===== src/rtl/counter_pkg.sv =====
// Shared definitions for the cascaded modulo counter: direction encoding and
// the parameter sanity check used at elaboration.
package counter_pkg;

    localparam logic DIR_UP   = 1'b1;
    localparam logic DIR_DOWN = 1'b0;

    // True when a digit of width w can hold every value 0..m-1 and m is a usable modulus.
    function automatic bit digit_w_ok(input int w, input int m);
        return (m >= 2) && (w >= 1) && ((64'd1 << w) >= 64'(m));
    endfunction

endpackage


===== src/rtl/mod_cascade_counter_digit.sv =====
// One modulo-DIGIT_MOD digit of the cascade. Also exposes its next-state value so
// the top can register a zero-latency compare match.
module mod_digit
    import counter_pkg::*;
#(
    parameter int DIGIT_W   = 4,
    parameter int DIGIT_MOD = 10
) (
    input  logic               clk,
    input  logic               rstn,
    input  logic               step,
    input  logic               up_dn,
    input  logic               clr,
    input  logic               load,
    input  logic [DIGIT_W-1:0] load_digit,
    input  logic               hold,
    output logic [DIGIT_W-1:0] value,
    output logic [DIGIT_W-1:0] value_next,
    output logic               at_max,
    output logic               at_zero
);

    localparam logic [DIGIT_W-1:0] DIGIT_MAX = DIGIT_W'(DIGIT_MOD - 1);

    logic [DIGIT_W-1:0] value_q;
    logic [DIGIT_W-1:0] value_d;

    assign at_max     = (value_q == DIGIT_MAX);
    assign at_zero    = (value_q == '0);
    assign value      = value_q;
    assign value_next = value_d;

    always_comb begin
        value_d = value_q;
        if (clr) begin
            value_d = '0;
        end else if (load) begin
            value_d = (load_digit > DIGIT_MAX) ? DIGIT_MAX : load_digit;
        end else if (step && !hold) begin
            if (up_dn == DIR_UP) begin
                value_d = at_max ? '0 : value_q + DIGIT_W'(1);
            end else begin
                value_d = at_zero ? DIGIT_MAX : value_q - DIGIT_W'(1);
            end
        end
    end

    always_ff @(posedge clk or negedge rstn) begin
        if (!rstn) begin
            value_q <= '0;
        end else begin
            value_q <= value_d;
        end
    end

endmodule


===== src/rtl/mod_cascade_counter.sv =====
// Multi-digit cascaded modulo counter with up/down, load/clear, one-shot stop,
// registered compare match and terminal-count outputs.
module mod_cascade_counter
    import counter_pkg::*;
#(
    parameter int NUM_DIGITS = 4,
    parameter int DIGIT_MOD  = 10,
    parameter int DIGIT_W    = 4
) (
    input  logic                          clk,
    input  logic                          rstn,
    input  logic                          en,
    input  logic                          up_dn,
    input  logic                          clr,
    input  logic                          load,
    input  logic [NUM_DIGITS*DIGIT_W-1:0] load_val,
    input  logic                          oneshot,
    input  logic [NUM_DIGITS*DIGIT_W-1:0] cmp_val,
    output logic [NUM_DIGITS*DIGIT_W-1:0] cnt,
    output logic                          cout,
    output logic                          tc,
    output logic                          match,
    output logic                          done
);

    localparam int W = NUM_DIGITS * DIGIT_W;

    if (!digit_w_ok(DIGIT_W, DIGIT_MOD) || (NUM_DIGITS < 1)) begin : g_param_check
        $error("mod_cascade_counter: DIGIT_W too small for DIGIT_MOD, or NUM_DIGITS < 1");
    end

    logic [NUM_DIGITS-1:0] at_max;
    logic [NUM_DIGITS-1:0] at_zero;
    logic [NUM_DIGITS-1:0] step;
    logic [W-1:0]          cnt_next;
    logic                  count_ok;
    logic                  wrap;
    logic                  hold;

    logic cout_q, cout_d;
    logic done_q, done_d;
    logic match_q, match_d;

    assign count_ok = en & ~done_q;
    assign tc       = (up_dn == DIR_UP) ? (&at_max) : (&at_zero);
    assign wrap     = en & tc & ~done_q & ~clr & ~load;
    // In one-shot mode the terminal value freezes instead of rolling over.
    assign hold     = oneshot & tc;

    for (genvar i = 0; i < NUM_DIGITS; i++) begin : g_digit
        if (i == 0) begin : g_lsd
            assign step[i] = count_ok;
        end else begin : g_upper
            assign step[i] = count_ok &
                ((up_dn == DIR_UP) ? (&at_max[i-1:0]) : (&at_zero[i-1:0]));
        end

        mod_digit #(
            .DIGIT_W   (DIGIT_W),
            .DIGIT_MOD (DIGIT_MOD)
        ) u_digit (
            .clk        (clk),
            .rstn       (rstn),
            .step       (step[i]),
            .up_dn      (up_dn),
            .clr        (clr),
            .load       (load),
            .load_digit (load_val[i*DIGIT_W +: DIGIT_W]),
            .hold       (hold),
            .value      (cnt[i*DIGIT_W +: DIGIT_W]),
            .value_next (cnt_next[i*DIGIT_W +: DIGIT_W]),
            .at_max     (at_max[i]),
            .at_zero    (at_zero[i])
        );
    end

    always_comb begin
        cout_d  = 1'b0;
        done_d  = done_q;
        match_d = (cnt_next == cmp_val);
        if (clr || load) begin
            done_d = 1'b0;
        end else if (wrap) begin
            cout_d = 1'b1;
            done_d = done_q | oneshot;
        end
    end

    always_ff @(posedge clk or negedge rstn) begin
        if (!rstn) begin
            cout_q  <= 1'b0;
            done_q  <= 1'b0;
            match_q <= 1'b0;
        end else begin
            cout_q  <= cout_d;
            done_q  <= done_d;
            match_q <= match_d;
        end
    end

    assign cout  = cout_q;
    assign done  = done_q;
    assign match = match_q;

endmodule


===== config.mk =====
export PLATFORM = asap7
export DESIGN_NAME = mod_cascade_counter
export DESIGN_NICKNAME = d
export VERILOG_FILES = /design/src/rtl/counter_pkg.sv /design/src/rtl/mod_cascade_counter_digit.sv /design/src/rtl/mod_cascade_counter.sv
export SDC_FILE = /design/constraint.sdc
export NUM_CORES = 1
export LEC_CHECK = 0
export BUFFER_PORTS_ARGS = -buffer_cell BUFx2_ASAP7_75t_R
export CORE_MARGIN = 1
export CORE_UTILIZATION = 45
export CORNER = WC
export DETAILED_ROUTE_END_ITERATION = 16
export PLACE_DENSITY = 0.68
export SYNTH_ARGS = -nofsm -noshare
export SYNTH_HDL_FRONTEND = slang
export SYNTH_SLANG_ARGS = --single-unit

===== constraint.sdc =====
# times in ps, capacitances in fF
create_clock -name clk -period 1220 [get_ports clk]
set_input_delay 122 -clock clk [delete_from_list [all_inputs] [get_ports clk]]
set_output_delay 122 -clock clk [all_outputs]
set_load 2 [all_outputs]

; ---- Yosys cells after proc, flatten, opt, wreduce, memory -nomap -nowiden
; Cells that the tools add are included.
[totals]
register_bits = 19
rom_bits = 0
n_memories = 0
latch_bits = 0
ram_bits = 0
[classes]
eq_ne = 5
n_mux = 36
bitwise_logic = 13
addsub = 8
n_mul = 0
n_reduce_logical = 17
div_mod_pow = 0
shifts = 0
order_cmp = 4
[ops]
columns = op, count
row1 = 2-to-1 mux 4 bit, 28
row2 = "adder 4 x 1 -> 4 bit, second input constant", 4
row3 = == test 16 bit, 1
row4 = "== test 4 bit, second input constant", 4
row5 = "> comparator 4 bit, second input constant", 4
row6 = logical NOT 4 bit, 4
row7 = "subtractor 4 x 1 -> 4 bit, second input constant", 4
row8 = bitwise AND 1 bit, 9
row9 = 2-to-1 mux 1 bit, 8
row10 = AND reduction 4 bit, 2
row11 = AND reduction 3 bit, 2
row12 = logical AND 1 bit, 4
row13 = AND reduction 2 bit, 2
row14 = inverter 1 bit, 3
row15 = nonzero test 2 bit, 1
row16 = logical NOT 1 bit, 1
row17 = logical OR 1 bit, 1
row18 = OR 1 bit, 1

; ---- Logic depth before layout (Yosys ltp)
; Gate-level depths: netlist of run 1.
[logic_depth]
depth_word = 10
ltp_mapped = 12
depth_no_buf = 9

; ---- Hierarchy
; Synthesis of run 1 repeated with hierarchy kept, for this count alone.
[unflattened]
cells_unflattened = 270
area_unflattened_um2 = 34.380
[modules_own_cells]
columns = module, area_per_inst_um2, seq_area_each_um2, instances, cells_each
row1 = mod_digit, 7.013, 1.516, 4, 56
row2 = mod_cascade_counter, 6.328, 1.137, 1, 46

; ---- Least setup slack after synthesis of run 1
; Ideal clock, no wire load.
[synth_timing]
kind = input to register
start = input port up_dn
end = register match_q, in the netlist match
path_buffers = 3
arrival_ps = 602.5
stages = 12
setup_ps = 36.0
path_slack_ps = 581.6
cell_sequence = BUFx3 > INVx1 > AND4x2 > AND3x4 > OR3x1 > BUFx3 > XNOR2x2 > AO21x1 > BUFx2 > XOR2x2 > AOI21x1 > AND4x2
[synth_via]
elab_chain_len = 8
[synth_rtl]
columns = item, line_no
row1 = start: declaration, mod_cascade_counter.sv:13  ; input logic up_dn,
row2 = 2-to-1 mux 1 bit, mod_cascade_counter.sv:45  ; assign tc = (up_dn == DIR_UP) ? (&at_max) : (&at_zero);
row3 = bitwise AND 1 bit, mod_cascade_counter.sv:48  ; assign hold = oneshot & tc;
row4 = logical NOT 1 bit, mod_cascade_counter_digit.sv:39  ; end else if (step && !hold) begin
row5 = logical AND 1 bit, mod_cascade_counter_digit.sv:39
row6 = 2-to-1 mux 4 bit *, mod_cascade_counter_digit.sv:39
row7 = 2-to-1 mux 4 bit *, mod_cascade_counter_digit.sv:37  ; end else if (load) begin
row8 = 2-to-1 mux 4 bit *, mod_cascade_counter_digit.sv:35  ; if (clr) begin
row9 = net cnt_next[4], mod_cascade_counter.sv:35  ; logic [W-1:0] cnt_next;
row10 = == test 16 bit *, mod_cascade_counter.sv:80  ; match_d = (cnt_next == cmp_val);
row11 = net match_d, mod_cascade_counter.sv:42  ; logic match_q, match_d;
row12 = end signal: assignment, mod_cascade_counter.sv:97  ; match_q <= match_d;
row13 = end: declaration, mod_cascade_counter.sv:42
; Mark *: on every way through the listed nets, which the timed path passes. The rest lies on a longest branch.
; A chain may end at the register's enable or synchronous reset.

; ---- Worst setup path after layout of run 1
[layout_timing]
start = input port up_dn
end = register match_q, in the netlist match
[layout_via]
elab_chain_len = 8
[layout_rtl]
columns = item, line_no
row1 = 2-to-1 mux 1 bit, mod_cascade_counter.sv:45
row2 = bitwise AND 1 bit, mod_cascade_counter.sv:48
row3 = logical NOT 1 bit, mod_cascade_counter_digit.sv:39
row4 = logical AND 1 bit, mod_cascade_counter_digit.sv:39
row5 = 2-to-1 mux 4 bit, mod_cascade_counter_digit.sv:39
row6 = 2-to-1 mux 4 bit, mod_cascade_counter_digit.sv:37
row7 = 2-to-1 mux 4 bit, mod_cascade_counter_digit.sv:35
row8 = == test 16 bit *, mod_cascade_counter.sv:80
row9 = net match_d, mod_cascade_counter.sv:42
; Marked as above.

==> impl_metrics.json, run 1 <==
{
  "outcome": "completed",
  "crit_arrival_ps": 827,
  "vdd.ir_drop.worst_v": 0.0003421,
  "start_util_pct": 46.75,
  "root_buffer": "BUFx2",
  "reg2reg_from": "g_digit[2].u_digit.value[0]$_DFF_PN0_",
  "async_flop_share_pct": 100.0,
  "rrSetupSlack_ps": 487,
  "wl_m2_um": 398,
  "numCtsBuffers": 3,
  "clk_latency_ps": 72,
  "synth_seq_area_share_pct": 16.87,
  "leakage_uw": 0.4987,
  "final.setup.worst_slack_ps": 439.8,
  "final_util_pct": 50.81,
  "min_path_type": "input pin to async pin",
  "hpwl_um": 862.8,
  "insertedDiodeCount": 0,
  "ys.flop_type": "DFFASRHQNx1",
  "routabilityCongestion": 0.5542,
  "grt_use_total_pct": 9.604,
  "synth-simple-area-share_pct": 31.31,
  "synth-compound-area-share_pct": 33.77,
  "yosys_warnings": 1,
  "cts_max_level": 1,
  "fin_nets": 460,
  "setup_viol_count_final": 0,
  "cp-start-kind": "input pin",
  "syn_inst": 380,
  "wl_m4_um": 148,
  "ios": 59,
  "comb_power_share_pct": 58.1,
  "pwr-share-clk_pct": 16.0,
  "avgViaCountPerCell": 7.884,
  "ys_seq_elements": 19,
  "seqPwrFrac_pct": 25.9,
  "ys_types": 44,
  "finalHoldViolations": 0,
  "die_h_um": 11.74,
  "coreArea_um2": 91.34,
  "required_ps": 1267,
  "power_density_nw_per_um2": 1041,
  "clock_path_buffers": 2,
  "fin_crit_ps": 780.2,
  "synth_top_area_share_pct": 16.87,
  "tightest_slew_ps": 209.5,
  "ant_nets": 0,
  "timing.rr.end": "match$_DFF_PN0_",
  "finalInstanceArea_um2": 46.41,
  "m3_length_um": 515,
  "cts_tree": "done",
  "power.net_switching_uw": 21.40,
  "synth_common_cells": "40 x INVx1, 29 x AO21x1, 29 x OA21x2",
  "drc": 0,
  "synth_most_common_cell": "INVx1",
  "vias": 3863,
  "cts_resized": 0,
  "intPower_uw": 26.40,
  "grt_pass1_vias": 3528,
  "dpl_worst_slack_ps": 372.3,
  "synth_top_area_cell": "DFFASRHQNx1",
  "netlist_area_um2": 42.71,
  "drv_cap": 0,
  "port_buffers": 58,
  "synth_comb_area_leader": "compound AO/OA/AOI/OAI gates",
  "syn_area_per_cell_um2": 0.1124,
  "drt-pass1-iter-count": 4,
  "min_period_over_period_pct": 63.95,
  "die_w_um": 11.74,
  "rows": 35,
  "drv_slew": 0,
  "wirelength_um": 1100,
  "reg2reg_depth": 9,
  "path_class": "input pin to flop",
  "grt_max_degree": 28,
  "avgRoutedWirePerCell_um": 2.245,
  "worst_setup_path_end_kind": "flop",
  "crit_path_max_fanout": 27,
  "fmax_ghz": 1.282,
  "synth_area_leaders": "DFFASRHQNx1 17%, OA21x2 6.9%, AO21x1 5.9%",
  "areaGrowthSynthToFinish_pct": 8.671,
  "hold_buffers": 0,
  "finClkSkew_ps": 6.234,
  "synth-adder-area-share_pct": 0,
  "tns_ps": 0,
  "path_clk_slew_ps": 60,
  "initialDrtViolationCount": 151,
  "clock_sinks": 19,
  "grt_overflow_total": 0,
  "cp-startpoint": "up_dn",
  "cts_setup_buffers": 0,
  "die-area_um2": 137.9,
  "p_sw_share_pct": 44.31,
  "grt_pass1_wl_um": 1707,
  "postPlaceCellArea_um2": 46.12,
  "synth_xor_area_share_pct": 4.541,
  "rsz0062_at_grt": "false",
  "relSlewSlack_pct": 34.52,
  "layout-drive-gt1-share_pct": 39.29
}
[area by class of cell]
| type | count | area, um2 |
|---|---|---|
| Fill cell | 552 | 44.94 |
| Multi-Input combinational cell | 275 | 29.73 |
| Sequential cell | 19 | 7.203 |
| Timing Repair Buffer | 59 | 4.301 |
| Tap cell | 70 | 2.041 |
| Inverter | 44 | 2.012 |
| Tie cell | 19 | 0.8311 |
| Clock buffer | 4 | 0.2916 |
[cells by family (layout without fill, tap and decap cells)]
kind of cell | Yosys count | in the layout
AO/OA/AOI/OAI | 126 | 126
XOR/XNOR | 12 | 12
buffers and inverters | 85 | 107
AND/OR/NAND/NOR | 137 | 137
flip-flops | 19 | 19
other | 1 | 19
[registers in the layout (all words and copies together), names as in the netlist]
name,cells
g_digit.u_digit.value,16
cout,1
done,1
match,1
[power by group through the flow]
| stage | combinational [uW] | clock, uW | sequential [uW] |
|---|---|---|---|
| after floorplan | 25.7 | 0 | 10.9 |
| after global placement | 27.6 | 0 | 12.7 |
| after detailed placement | 27.7 | 0 | 12.8 |
| after CTS | 27.8 | 7.80 | 12.5 |
| after global routing | 29.2 | 8.25 | 12.6 |
| final | 28.0 | 7.75 | 12.5 |
[worst max-delay path by stage]
| stage | end | slack, ps |
|---|---|---|
| floorplan | match$_DFF_PN0_ | 582 |
| global placement | match$_DFF_PN0_ | 386 |
| detailed placement | match$_DFF_PN0_ | 372 |
| CTS | match$_DFF_PN0_ | 458 |
| global route | match$_DFF_PN0_ | 431 |
| finish | match$_DFF_PN0_ | 440 |
[routing by layer]
layer  global-route usage (%)  part of all wire [%]
M4                      2.426                    13
M2                      22.84                    36
M7                          0                     0
M3                      19.10                    47
M6                          0                     0
M5                      2.300                   3.4
[placed cells by master, fill, tap and decap left out, types with 11 or more instances in the layout]
cell type    count
AO32x1          12
NAND2x1         24
AO21x1          29
AND3x1          23
OR3x1           17
DFFASRHQNx1     19
OA211x2         13
INVx1           40
AND2x2          13
TIEHIx1         19
OR4x1           11
OA21x2          29
AND4x1          12
BUFx2           63
[metrics by stage]
step / power [uW] / std cells / hold slack, ps
floorplan: 36.66 / 398 / 93.75
global placement: 40.36 / 486 / 121.7
detailed placement: 40.51 / 486 / 123.3
CTS: 48.11 / 490 / 62.54
global route: 50.06 / 490 / 60.91
finish: 48.30 / 490 / 59.17
[critical path, stage by stage]
cell	delay, ps
BUFx2	69
INVx1	126
AND4x2	99
AND3x4	53
OR3x1	110
XNOR2x2	83
AO21x1	37
XOR2x2	44
AOI21x1	18
AND4x2	52
Power figures use the tool's default switching activity.
==> inputs of run 2 (changes only) <==
PLACE_DENSITY = 0.7   (was 0.68)
clock period = 680 ps   (was 1220 ps; I/O delays follow)
==> run 2 against run 1 <==
Effect of this change: clock skew rose by 0.69 ps; final cell count rose by 4.3%; wire length barely moved; cell area rose by 3.6%; total power rose by 90%; global-route usage rose by 0.11 points; sequential share of layout area fell by 0.54 points; via count rose by 1.2%; setup slack got worse by 400 ps; clock power rose by 130%; largest cell class unchanged.
==> impl_metrics.json, run 2 (same netlist as run 1, synthesis figures left out) <==
{
  "outcome": "completed",
  "pwr-share-clk_pct": 19.1,
  "grt_pass1_wl_um": 1734,
  "drv_slew": 0,
  "hold_buffers": 0,
  "finClkSkew_ps": 6.919,
  "vdd.ir_drop.worst_v": 0.0005788,
  "dpl_worst_slack_ps": 57.45,
  "grt_use_total_pct": 9.716,
  "die_h_um": 11.74,
  "p_total_uw": 91.67,
  "layout-drive-gt1-share_pct": 42.18,
  "cts_tree": "done",
  "wirelength_um": 1099,
  "fillCellCount": 513,
  "cts_setup_buffers": 0,
  "cts_max_level": 1,
  "layout_commonest_cell": "BUFx2",
  "die-area_um2": 137.9,
  "rsz0062_at_grt": "false",
  "largest_reg_flops": 16,
  "insertedDiodeCount": 0,
  "grt_overflow_total": 0,
  "reg2reg_from": "g_digit[2].u_digit.value[3]$_DFF_PN0_",
  "routabilityCongestion": 0.6491,
  "timing.rr.end": "match$_DFF_PN0_",
  "p_sw_share_pct": 42.24,
  "ios": 59,
  "ant_nets": 0,
  "clock_path_buffers": 2,
  "path_clk_slew_ps": 59,
  "fmax_ghz": 1.565,
  "power.net_switching_uw": 38.72,
  "fin_nets": 481,
  "path_class": "flop to flop",
  "start_util_pct": 46.75,
  "rows": 35,
  "drt-pass1-iter-count": 3,
  "hpwl_um": 873.4,
  "coreArea_um2": 91.34,
  "vias": 3909,
  "clock_sinks": 19,
  "cp-start-kind": "flop",
  "final.setup.worst_slack_ps": 41.04,
  "die_w_um": 11.74,
  "seqPwrFrac_pct": 22.1,
  "root_buffer": "BUFx2",
  "final_util_pct": 52.64,
  "initialDrtViolationCount": 135,
  "min_path_type": "input pin to async pin",
  "crit_path_max_fanout": 10,
  "cts_resized": 0,
  "leakage_uw": 0.5277,
  "finalHoldViolations": 0,
  "rrSetupSlack_ps": 41,
  "areaGrowthSynthToFinish_pct": 12.60,
  "clk_latency_ps": 73,
  "grt_max_degree": 20,
  "fin_crit_ps": 639.0,
  "final_cell_mix": "82 x BUFx2, 40 x INVx1, 29 x AO21x1, 29 x OA21x2, 24 x NAND2x1",
  "grt_pass1_vias": 3573,
  "setup_viol_count_final": 0,
  "intPower_uw": 52.42,
  "required_ps": 727,
  "tightest_slew_ps": 194.5,
  "power_density_nw_per_um2": 1906,
  "tns_ps": 0,
  "crit_arrival_ps": 686,
  "hold_slack_ps": 5.599,
  "drv_cap": 0,
  "min_period_over_period_pct": 93.96,
  "reg2reg_depth": 9,
  "relSlewSlack_pct": 39.22,
  "numCtsBuffers": 3,
  "port_buffers": 58,
  "avgRoutedWirePerCell_um": 2.151,
  "worst_setup_path_end_kind": "flop",
  "avgViaCountPerCell": 7.650,
  "drc": 0,
  "comb_power_share_pct": 58.8
}
==> run 2: layout make-up <==
class | count | area [um2] | area share (%)
Tap cell | 70 | 2.041 | 4.245
Clock buffer | 4 | 0.4228 | 0.8793
Sequential cell | 19 | 7.203 | 14.98
Inverter | 44 | 2.012 | 4.184
Multi-Input combinational cell | 275 | 29.73 | 61.83
Timing Repair Buffer | 80 | 5.847 | 12.16
Tie cell | 19 | 0.8311 | 1.728
==> run 2: worst max-delay path by stage <==
| stage | cells past startpoint | start | end | slack (ps) |
|---|---|---|---|---|
| 6_report | 9 | g_digit[2].u_digit.value[3]$_DFF_PN0_ | match$_DFF_PN0_ | 41 |
| 5_1_grt | 9 | g_digit[0].u_digit.value[0]$_DFF_PN0_ | match$_DFF_PN0_ | 28 |
| 4_1_cts | 9 | g_digit[0].u_digit.value[0]$_DFF_PN0_ | match$_DFF_PN0_ | 45 |
| 3_5_place_dp | 9 | g_digit[0].u_digit.value[0]$_DFF_PN0_ | match$_DFF_PN0_ | 57 |
| 3_3_place_gp | 9 | g_digit[3].u_digit.value[3]$_DFF_PN0_ | match$_DFF_PN0_ | 61 |
| 2_1_floorplan | 12 | g_digit[0].u_digit.value[0]$_DFF_PN0_ | match$_DFF_PN0_ | 63 |
==> run 2: through the flow <==
step                      cells  cell area [um2]
after global routing        511            48.08
final                       511            48.08
after detailed placement    507            47.66
after CTS                   511            48.08
after global placement      507            47.66
after floorplan             398            43.49
==> run 2: per-layer routing <==
metal  wire [um]  part of all wire, %  track usage [%]  vias to the layer above
M7             0                    0                0                        -
M6             0                    0                0                        0
M5            37                  3.4            2.451                        0
M4           147                   13            2.105                       43
M3           525                   48            19.35                      347
M2           388                   35            23.27                     2044
M1             -                    -                -                     1475
==> run 2: power by group through the flow <==
stage | logic, uW | clock network, uW | registers [uW]
final | 53.9 | 17.5 | 20.3
after global routing | 56.2 | 18.1 | 20.4
after floorplan | 45.8 | 0 | 19.6
after global placement | 53.0 | 0 | 20.8
after detailed placement | 53.2 | 0 | 20.8
after CTS | 53.5 | 17.4 | 20.3
==> run 2: critical path, stage by stage, from the launching register on <==
cell	delay [ps]
DFFASRHQNx1	145
INVx2	26
AND4x1	62
AND4x1	65
OR3x1	82
XNOR2x2	74
AO21x1	37
XOR2x2	44
AOI21x1	18
AND4x2	56
